File: src/rtl/alu_issue_ctrl.sv
// alu_issue_ctrl: accepts one R-type request at a time, drives registered
// operands/opcode to an external combinational ALU, captures its result two
// edges after acceptance and holds it until the consumer handshakes.
// Optional feature macro: ALU_OVF_TRAP_EN (add/sub overflow flagged illegal,
// result forced to zero).
module alu_issue_ctrl (
    input  logic        clk,
    input  logic        rst,
    input  logic        in_valid,
    output logic        in_ready,
    input  logic [5:0]  in_funct,
    input  logic [31:0] in_rs_val,
    input  logic [31:0] in_rt_val,
    output logic [31:0] alu_a,
    output logic [31:0] alu_b,
    output logic [3:0]  alu_op,
    input  logic [31:0] alu_result,
    input  logic        alu_carry,
    input  logic        alu_over,
    output logic        out_valid,
    input  logic        out_ready,
    output logic [31:0] out_result,
    output logic        out_carry,
    output logic        out_over,
    output logic        out_illegal,
    output logic [15:0] out_count
);

    localparam int unsigned DATA_W  = 32;
    localparam int unsigned FUNCT_W = 6;
    localparam int unsigned OP_W    = 4;
    localparam int unsigned CNT_W   = 16;

    localparam logic [OP_W-1:0] OP_ILL = 4'b0000;
    localparam logic [OP_W-1:0] OP_ADD = 4'b0001;
    localparam logic [OP_W-1:0] OP_SUB = 4'b0011;
    localparam logic [OP_W-1:0] OP_AND = 4'b0100;
    localparam logic [OP_W-1:0] OP_OR  = 4'b1000;
    localparam logic [OP_W-1:0] OP_SLT = 4'b1010;
    localparam logic [OP_W-1:0] OP_NTA = 4'b1101;
    localparam logic [OP_W-1:0] OP_NOR = 4'b1111;

    typedef enum logic [1:0] {
        S_IDLE    = 2'd0,
        S_ISSUE   = 2'd1,
        S_CAPTURE = 2'd2,
        S_HOLD    = 2'd3
    } state_e;

    state_e              state_q, state_d;
    logic [DATA_W-1:0]   alu_a_q, alu_a_d;
    logic [DATA_W-1:0]   alu_b_q, alu_b_d;
    logic [OP_W-1:0]     alu_op_q, alu_op_d;
    logic                out_valid_q, out_valid_d;
    logic [DATA_W-1:0]   out_result_q, out_result_d;
    logic                out_carry_q, out_carry_d;
    logic                out_over_q, out_over_d;
    logic                out_illegal_q, out_illegal_d;
    logic [CNT_W-1:0]    out_count_q, out_count_d;

    logic [OP_W-1:0]     dec_op_c;
    logic                in_ready_c;
    logic                accept_c;
    logic                ovf_trap_c;

    // Fixed funct-to-opcode decode; unknown functs map to the illegal opcode.
    always_comb begin
        dec_op_c = OP_ILL;
        unique case (in_funct)
            FUNCT_W'(6'b100000): dec_op_c = OP_ADD;
            FUNCT_W'(6'b100010): dec_op_c = OP_SUB;
            FUNCT_W'(6'b100100): dec_op_c = OP_AND;
            FUNCT_W'(6'b100101): dec_op_c = OP_OR;
            FUNCT_W'(6'b101010): dec_op_c = OP_SLT;
            FUNCT_W'(6'b111101): dec_op_c = OP_NTA;
            FUNCT_W'(6'b100111): dec_op_c = OP_NOR;
            default:             dec_op_c = OP_ILL;
        endcase
    end

    // Ready when idle, or when the held result is leaving this very cycle.
    always_comb begin
        in_ready_c = 1'b0;
        if (!rst) begin
            in_ready_c = (state_q == S_IDLE) || ((state_q == S_HOLD) && out_ready);
        end
        accept_c = in_valid && in_ready_c;
    end

    // Overflow trap only applies to arithmetic opcodes.
    always_comb begin
`ifdef ALU_OVF_TRAP_EN
        ovf_trap_c = ((alu_op_q == OP_ADD) || (alu_op_q == OP_SUB)) && alu_over;
`else
        ovf_trap_c = 1'b0;
`endif
    end

    // Next-state and register-update logic.
    always_comb begin
        state_d       = state_q;
        alu_a_d       = alu_a_q;
        alu_b_d       = alu_b_q;
        alu_op_d      = alu_op_q;
        out_valid_d   = out_valid_q;
        out_result_d  = out_result_q;
        out_carry_d   = out_carry_q;
        out_over_d    = out_over_q;
        out_illegal_d = out_illegal_q;
        out_count_d   = out_count_q;

        if (accept_c) begin
            alu_a_d  = in_rs_val;
            alu_b_d  = in_rt_val;
            alu_op_d = dec_op_c;
        end

        unique case (state_q)
            S_IDLE: begin
                if (accept_c) begin
                    state_d = S_ISSUE;
                end
            end
            S_ISSUE: begin
                state_d = S_CAPTURE;
            end
            S_CAPTURE: begin
                if (alu_op_q == OP_ILL) begin
                    out_result_d  = '0;
                    out_carry_d   = 1'b0;
                    out_over_d    = 1'b0;
                    out_illegal_d = 1'b1;
                end else begin
                    out_result_d  = ovf_trap_c ? '0 : alu_result;
                    out_carry_d   = alu_carry;
                    out_over_d    = alu_over;
                    out_illegal_d = ovf_trap_c;
                end
                out_valid_d = 1'b1;
                state_d     = S_HOLD;
            end
            S_HOLD: begin
                if (out_ready) begin
                    out_valid_d = 1'b0;
                    out_count_d = out_count_q + CNT_W'(1);
                    state_d     = accept_c ? S_ISSUE : S_IDLE;
                end
            end
            default: begin
                state_d = S_IDLE;
            end
        endcase
    end

    // State and datapath registers, cleared asynchronously.
    always_ff @(posedge clk or posedge rst) begin
        if (rst) begin
            state_q       <= S_IDLE;
            alu_a_q       <= '0;
            alu_b_q       <= '0;
            alu_op_q      <= '0;
            out_valid_q   <= 1'b0;
            out_result_q  <= '0;
            out_carry_q   <= 1'b0;
            out_over_q    <= 1'b0;
            out_illegal_q <= 1'b0;
            out_count_q   <= '0;
        end else begin
            state_q       <= state_d;
            alu_a_q       <= alu_a_d;
            alu_b_q       <= alu_b_d;
            alu_op_q      <= alu_op_d;
            out_valid_q   <= out_valid_d;
            out_result_q  <= out_result_d;
            out_carry_q   <= out_carry_d;
            out_over_q    <= out_over_d;
            out_illegal_q <= out_illegal_d;
            out_count_q   <= out_count_d;
        end
    end

    assign in_ready    = in_ready_c;
    assign alu_a       = alu_a_q;
    assign alu_b       = alu_b_q;
    assign alu_op      = alu_op_q;
    assign out_valid   = out_valid_q;
    assign out_result  = out_result_q;
    assign out_carry   = out_carry_q;
    assign out_over    = out_over_q;
    assign out_illegal = out_illegal_q;
    assign out_count   = out_count_q;

endmodule

File: config.mk
export PLATFORM = ihp-sg13g2
export DESIGN_NAME = alu_issue_ctrl
export DESIGN_NICKNAME = d
export VERILOG_FILES = /design/src/rtl/alu_issue_ctrl.sv
export SDC_FILE = /design/constraint.sdc
export NUM_CORES = 1
export LEC_CHECK = 0
export ABC_AREA = 1
export BUFFER_PORTS_ARGS = -buffer_cell sg13g2_buf_4
export CORE_MARGIN = 25
export CORE_UTILIZATION = 40
export DETAILED_ROUTE_END_ITERATION = 8
export PLACE_DENSITY = 0.72
export RECOVER_POWER = 50
export SYNTH_ARGS = -nofsm -noshare
export SYNTH_HDL_FRONTEND = slang
export SYNTH_SLANG_ARGS = --single-unit
File: constraint.sdc
create_clock -name clk -period 11.75 [get_ports clk]
set_clock_uncertainty 0.05 [all_clocks]
set_input_delay 3.525 -clock clk [delete_from_list [all_inputs] [get_ports clk]]
set_output_delay 3.525 -clock clk [all_outputs]
set_load 0.1 [all_outputs]
; Yosys cells after proc, flatten, opt, wreduce, memory -nomap -nowiden
; Cells that the tools add are included.
[word_totals]
regBits = 122
inputBits = 108
[classes]
add_sub_neg = 1
eq_ne = 12
n_reduce_logical = 9
mux = 12
[op_table]
columns = cell, count
row1 = $eq 6x6->1 const B, 7
row2 = $mux 32, 1
row3 = $pmux 4 s7, 1
row4 = $add 16x1->16 const B, 1
row5 = $pmux 2 s4, 1
row6 = $mux 1, 6
row7 = $reduce_and 2->1, 3
row8 = $eq 2x2->1 const B, 2
row9 = $logic_not 4->1, 1
row10 = $mux 2, 2
row11 = $ne 2x2->1 const B, 2
row12 = $eq 2x1->1 const B, 1
row13 = $logic_and 1x1->1, 2
row14 = $logic_not 2->1, 1
row15 = $pmux 1 s2, 1
row16 = $reduce_bool 2->1, 1
row17 = $logic_or 1x1->1, 1

; Depth between registers and ports, before layout
; Gate-level depths: netlist of run 1.
[depth]
word_depth = 8
depth_mapped = 8

; Worst setup path before layout of run 1
; OpenSTA, ideal clock, no wires.
[synth_path]
path_kind = input to output
start = input out_ready
end = output in_ready
arrival_time_ns = 4.379
setup_slack_ns = 3.796
path_stages = 4
path_buffers = 0
path_cell_list = nand3_1 o21ai_1 inv_1 nor2_1
[synth_via]
elab_chain_len = 3
[synth_lines]
columns = item, line
row1 = from (decl), 21  ; input logic out_ready,
row2 = $logic_and 1x1->1, 85  ; in_ready_c = (state_q == S_IDLE) || ((state_q == S_HOLD) && out_ready);
row3 = $logic_or 1x1->1, 85
row4 = $mux 1, 84  ; if (!rst) begin
row5 = to (decl), 10  ; output logic in_ready,
; Every way passes these cells.

; Worst setup path in the final report of run 1
; Same ends and word-level chain as after synthesis.

==> run summary, run 1 <==
The run gives 0.666 as the sequential cell area fraction in the yosys report. The logs give 122 for the total clock sinks and 0 for the remaining antenna violation count. The critical path is of the in -> out type. Across the run, the number of max-cap violations was 0.

The type of the most critical hold path is reg -> reg. The number of detailed-route iterations in the first pass is 4, and the share of the cycle needed by the critical path after routing is 0.672. In this run, distinct cell masters in the synthesized netlist total 24.

TritonCTS built the clock tree. The headroom to the max-slew limit is 0.817, and the source-to-sink clock delay at the later pin of the worst-skew pair is 0.36 ns. Wires add up to 22000 microns. The top cell types in the final layout, fill and taps aside, are 155 x sg13g2_buf_4, 122 x sg13g2_dfrbpq_1, 77 x sg13g2_buf_1, 64 x sg13g2_mux2_1, 59 x sg13g2_inv_1.

Worst hold-check slack: 0.234 ns. Based on the critical path, the design can be clocked at up to 127 MHz. CTS buffer count: 49. CTS placed an instance of sg13g2_buf_8 at the clock tree root. The run gives 0.227 as the share of total power in the clock network. The power per cell area is 182 nW/um^2, and the total of hold buffers inserted after clock tree synthesis is 0. The switching share of power is 0.404. After clock tree synthesis, the clock-pin slew on the worst setup and hold paths is 0.02 ns. Walking the worst path, the cells encountered are dlygate4sd2_1, nand3_1, o21ai_1, inv_1, nor2_1, buf_4.

The number of nets in the synthesized netlist is 505. The total global-route track usage was 0.0738; the number of antenna violations at the first check in global routing was 0. The logs give 32000 microns for the global-route wire length before repair and 1048 for the fill cell instance count of the final layout.

The fraction of the core area covered by cells at the end of the flow was 0.616; the top-area cell type share of the netlist area was 0.666. STA puts the critical path data arrival time at 4.32 ns. In this run the horizontal extent of the chip is 200 microns. The hold violation total from the final report is 0, and the number of global-route vias before repair is 4262. Dividing the detail-routed wire length by the instance count gives 31.1 microns. Compared with the post-synthesis result, the final layout area differs by 51.1%. The number of synthesis warnings came out at 1. The run gives 0 as the detailed-route DRC error count.

The slowest stage of the critical path is the sg13g2_dlygate4sd2_1 cell. The depth of the CTS H-tree came out at 5. The number of antenna diodes in the final layout is 0. The HPWL after detailed placement was 18000 microns; the initial standard-cell utilization of the core was 0.408. Share of total power in combinational logic: 0.415. Number of input and output port buffers inserted: 228. The area enclosed by the die boundary was 39900 sq um. The smallest clock period supported by the final layout is computed as 7.90 ns.

The run gives 3.98 ns as the worst slack at placement. In this run the count of I/O pins placed on the die edge is 229. The kind of capture point of the worst setup path was an output pin. Measured along the y axis, the die boundary spans 200 microns. The floorplan step defined a core boundary enclosing 22000 sq um. The logs give 0.359 for the fraction of power consumed by sequential logic and 0 for the post-cts resize count.

In the final design database the tool counted 809 nets. STA puts the critical path data required time at 8.18 ns. The run gives 0.602 as the weighted congestion reported at the end of routability-driven placement.

Entering global routing, the biggest net connects 17 pins. The cell taking the most area after synthesis is sg13g2_dfrbpq_1. After routing, the total negative slack on setup checks comes to 0 ns. The clock passes through at most 3 buffers. The number of well taps came out at 0. The stage delay of the slowest cell on the critical path was 0.19 ns. Setup violations remaining at the end of the flow were counted as 0.

Dividing the detail-routed via count by the number of cells gives 5.27. The max-fanout violation count was 1. Counting every instance in the synthesized netlist gives 397.

The internal power is 0.00147 W, and the slew at the pin closest to its max-slew limit is 0.459 ns. The ratio of cells with drive above 1 in the final layout works out to 0.291. Once the clock tree was built, the setup fixing pass inserted 0 buffers.

The final-report max-slew violation count is 0. The flip-flop and latch count after synthesis was 122. The leftover overflow at the end of global routing is 0, and the static leakage power is 661 nW. Summing every instance area after synthesis gives 8970 sq um.

The run finished, with violations left. Across all layers, the routed design uses 3715 vias. The net switching power of the design is 0.00100 W. The final reports fail on max-fanout violations. Setup repair after global routing left no endpoint under its margin.

Number of core rows: 39. The critical path launch point type was a primary input. After synthesis, the mean cell area works out to 22.6 sq um.

VDD sags by at most 0.00197 V. The worst path meets setup with 3.85 ns of slack. The most common cell after layout, fill and taps aside was sg13g2_buf_4. By area the synthesized netlist is led by sg13g2_dfrbpq_1 67%, sg13g2_mux2_1 13%, sg13g2_nand2_1 3.7%, sg13g2_o21ai_1 3.5%, sg13g2_inv_1 3.2%. The first routing iteration left 154 violations. Along the worst path, the maximum fanout reaches 3.
[synth_stat cells, drive strengths merged]
library cell,count
a21o,1
a21oi,9
a22oi,2
and3,1
buf,15
dfrbpq,122
inv,53
mux2,64
nand2,46
nand2b,3
nand3,11
nor2,10
nor2b,8
nor3,5
nor4,1
o21ai,35
or2,1
xnor2,6
xor2,4
[critical path: cells and delay by family]
kind                   cells  cell delay, ns
AND/OR/NAND/NOR            2            0.24
buffers and inverters      3            0.45
AO/OA/AOI/OAI              1            0.10
[logic make-up after synthesis]
group	synth area share
and+or+nand+nor	0.0776
DFF	0.666
xor gates and xnor gates	0.0162
muxes	0.129
AOI/OAI and AO/OA	0.0483
buffers and inverters	0.0625
[state kept, by name, summed over array words and instances (netlist names)]
signal	count
out_count	16
out_valid	1
out_illegal	1
state_q	2
out_carry	1
out_result	32
alu_a	32
alu_op	4
alu_b	32
out_over	1
[power groups by stage]
stage / combinational [W] / sequential, W / clock, W
finish: 0.00103 / 0.000887 / 0.000561
global route: 0.00107 / 0.000905 / 0.000590
CTS: 0.00108 / 0.000894 / 0.000568
detailed placement: 0.00108 / 0.000895 / 0
global placement: 0.00107 / 0.000893 / 0
floorplan: 0.000177 / 0.00149 / 0
[layer usage]
metal   wire [microns]  global-route usage  up-vias
Metal5               0                   0        -
Metal4             165                   0        0
Metal3           10200               0.123       32
Metal2           11600               0.178     1674
Metal1               -                   -     2009
[per-stage QoR]
step           cell area, sq um  power (W)  cells
5_1_grt                   13600    0.00256    705
3_5_place_dp              12300    0.00197    650
2_1_floorplan              8970    0.00167    397
3_3_place_gp              12300    0.00196    650
4_1_cts                   13800    0.00254    705
6_report                  13600    0.00247    705
[final timing paths]
check	from	endpoint	slack, ns	cells after the start
min in group asynchronous	rst	out_result[27]	3.57	2
max	out_ready	in_ready	3.85	6
max reg2reg	state_q[1]	alu_b[7]	10.02	7
min reg2reg	out_count[15]	out_count[15]	0.23	1
max in group asynchronous	rst	alu_b[17]	6.77	8
min	out_count[15]	out_count[15]	0.23	1
[layout make-up]
cell class | count | area, sq um | area share
sequential | 122 | 5980 | 0.441
timing repair buffer | 268 | 3330 | 0.246
multi-input combinational | 207 | 2430 | 0.179
clock buffer | 49 | 1500 | 0.111
inverter | 53 | 288 | 0.0213
clock inverter | 6 | 32.7 | 0.00241
Note: power is estimated with default switching activity, not from simulation.
==> run 2, diff against run 1 <==
--- a/config.mk
+++ b/config.mk
@@ -10,7 +10,7 @@
 export CORE_MARGIN = 25
 export CORE_UTILIZATION = 40
 export DETAILED_ROUTE_END_ITERATION = 8
-export PLACE_DENSITY = 0.72
+export PLACE_DENSITY = 0.75
 export RECOVER_POWER = 50
 export SYNTH_ARGS = -nofsm -noshare
 export SYNTH_HDL_FRONTEND = slang
==> constraint.sdc (replaced) <==
create_clock -name clk -period 6.7 [get_ports clk]
set_clock_uncertainty 0.05 [all_clocks]
set_input_delay 2.01 -clock clk [delete_from_list [all_inputs] [get_ports clk]]
set_output_delay 2.01 -clock clk [all_outputs]
set_load 0.1 [all_outputs]
==> run summary, run 2 (synthesized netlist as in run 1, its figures left out) <==
The flow ran to the end, but the final reports show violations. The final reports fail on max-fanout violations. The source-to-sink clock delay at the later pin of the worst-skew pair was 0.37 ns (about the same). The vias per cell is 5.36 (+1.7%). The area enclosed by the die boundary is 39900 sq um (unchanged), and the number of input and output port buffers inserted is 228 (unchanged).

For the CTS buffer count, the log shows 49 (unchanged). Based on the critical path, the design can be clocked at up to 212 MHz. The tools report the post-cts resize count as 0 (unchanged). The fill cell instance count of the final layout is 1064 (+1.5%). The highest metal layer carrying signal wires in the routed design is Metal4. The logs give 229 (unchanged) for the number of I/O pins and 0 (unchanged) for the number of setup buffers added after CTS. The static leakage power is 662 nW (+0.16%). The power per cell area was 320 nW/um^2 (+75%). The tools report the number of max-capacitance violations reported as 0 (unchanged). Maximum clock insertion buffer count: 3 (unchanged). The post-layout net count was 808 (-0.12%). TritonCTS built the clock tree.

The detailed-route DRC error count came out at 0 (unchanged). Height of the die: 200 microns (unchanged). In the layout the commonest cells are 153 x sg13g2_buf_4, 122 x sg13g2_dfrbpq_1, 79 x sg13g2_buf_1, 64 x sg13g2_mux2_1, 59 x sg13g2_inv_1. Compared with the post-synthesis result, the final layout area differs by 50.8%. For the number of detailed-route iterations in the first pass, the log shows 4 (unchanged). The run gives 0.408 (unchanged) as the initial standard-cell utilization of the core. The tools report the final-report max-slew violation count as 0 (unchanged).

For the depth of the CTS H-tree, the log shows 5 (unchanged). The fraction of the core area covered by cells at the end of the flow came out at 0.615 (-0.00132). The tools report the critical path launch point type as a primary input. The via count of the routed design is 3772 (+1.5%), and the number of well taps is 0 (unchanged).

The tools report the data required time of the worst path as 4.64 ns (-3.54 ns). The logs give 4284 (+0.52%) for the number of global-route vias before repair and 88 microns (-47%) for the Metal4 routed wirelength. The type of the most critical hold path is reg -> reg. The worst setup slack for register-to-register paths is 4.62 ns (-5.40 ns). Setup repair after global routing left no endpoint under its margin. Leftover overflow at the end of global routing: 0 (unchanged). The largest fanout of any net on the critical path came out at 3 (unchanged).

The logs give 0 (unchanged) for the remaining antenna violation count and 0.0736 (-0.000197) for the total global-route track usage. The total of hold buffers inserted after clock tree synthesis is 0 (unchanged). The largest vdd supply drop came out at 0.00432 V (+120%). The post-route cell area was 13500 sq um (-0.21%); the max-fanout violation count was 1 (unchanged). The weighted congestion reported at the end of routability-driven placement came out at 0.600 (-0.30%).

The HPWL after detailed placement is 17800 microns (-0.96%), and the clock transition time at the flip-flop clock pins of the worst setup and hold paths is 0.02 ns (about the same). The number of DRC violations after detailed-routing iteration 0 is 125 (-19%), and the headroom to the max-slew limit is 0.819 (+0.00175). The overall power after layout is 0.00433 W (+75%). The run gives 0 ns (unchanged) as the final-layout setup total negative slack.

The kind of capture point of the worst setup path is an output pin. Worst endpoint data arrival time: 2.66 ns (-1.66 ns). The number of core rows is 39 (unchanged). The global-route wire length before repair was 32000 microns (-0.11%); the slew at the pin closest to its max-slew limit was 0.455 ns (-0.00440 ns). The share of the cycle needed by the critical path after routing came out at 0.705. The width of the chip works out to 200 microns (unchanged). Hold violation total from the final report: 0 (unchanged).

The placeable core region was 22000 sq um (unchanged). Root buffer selected by CTS: sg13g2_buf_8. The tools report the pin count of the biggest net entering global routing as 17 (unchanged). Leaving out fill and tap cells, the most frequent cell in the layout is sg13g2_buf_4. Total Metal3 wirelength after detailed routing: 10200 microns (+0.40%). The number of failing setup endpoints in the final timing report was 0 (unchanged); the count of inserted antenna diode cells was 0 (unchanged). The run gives 0 (unchanged) as the number of antenna violations at the first check in global routing.

The total clock sinks is 122 (unchanged). The setup path with the least slack is of type in -> out. The routed length per placed instance was 31.2 microns (+0.14%); the total wire length was 22000 microns (unchanged).

The tools report the area of placed instances as 12300 sq um (about the same). Ratio of cells with drive above 1 in the final layout: 0.288 (-0.00243). The sum of routed wire segments on Metal2 came out at 11600 microns (+0.30%). The clock period minus final worst setup slack came out at 4.72 ns.
## run 2: cell count changes in the layout (fill, tap and decap cells not counted), sizes merged
| cell | previous run | this run |
|---|---|---|
| dlygate4sd2 | 36 | 35 |
## run 2: critical path, stage by stage
cell and delay, ns:
sg13g2_buf_1 0.08, sg13g2_nand3_1 0.16, sg13g2_o21ai_1 0.10, sg13g2_inv_1 0.07, sg13g2_nor2_1 0.07, sg13g2_buf_4 0.18
## run 2: report_power, final
group / total (W) / internal [W] / switching (W)
registers: 0.00156 / 0.00144 / 0.000122
clock network: 0.000984 / 0.000709 / 0.000274
logic: 0.00179 / 0.000435 / 0.00136
total: 0.00433 / 0.00258 / 0.00175
## run 2: worst paths after layout
path,startpoint,end,cells past startpoint
min in group asynchronous,rst,alu_a[28],2
worst min-delay path,out_illegal,out_illegal,2
worst max register to register,state_q[0],alu_a[10],8
worst max-delay path,out_ready,in_ready,6
max in group asynchronous,rst,out_result[5],6
worst min register to register,out_illegal,out_illegal,2
## run 2: stage by stage
stage | worst slack (ns) | hold WS (ns) | cells
5_1_grt | 1.88 | 0.264 | 704
3_3_place_gp | 1.99 | 0.228 | 649
2_1_floorplan | 1.78 | 0.292 | 397
4_1_cts | 2.00 | 0.242 | 704
6_report | 1.98 | 0.242 | 704
3_5_place_dp | 2.00 | 0.235 | 649
## run 2: cell type report
class	instances	area (sq um)	share of cell area
clock buffers	49	1500	0.111
clock inverters	6	32.7	0.00241
inverters	53	288	0.0213
multi-input cells	207	2430	0.179
flip-flops and latches	122	5980	0.442
repair buffers	267	3300	0.244
## run 2: metal layers
| layer | global-route usage | vias to the layer above |
|---|---|---|
| Metal4 | 0 | 0 |
| Metal5 | 0 | - |
| Metal3 | 0.123 | 19 |
| Metal2 | 0.177 | 1750 |
| Metal1 | - | 2003 |
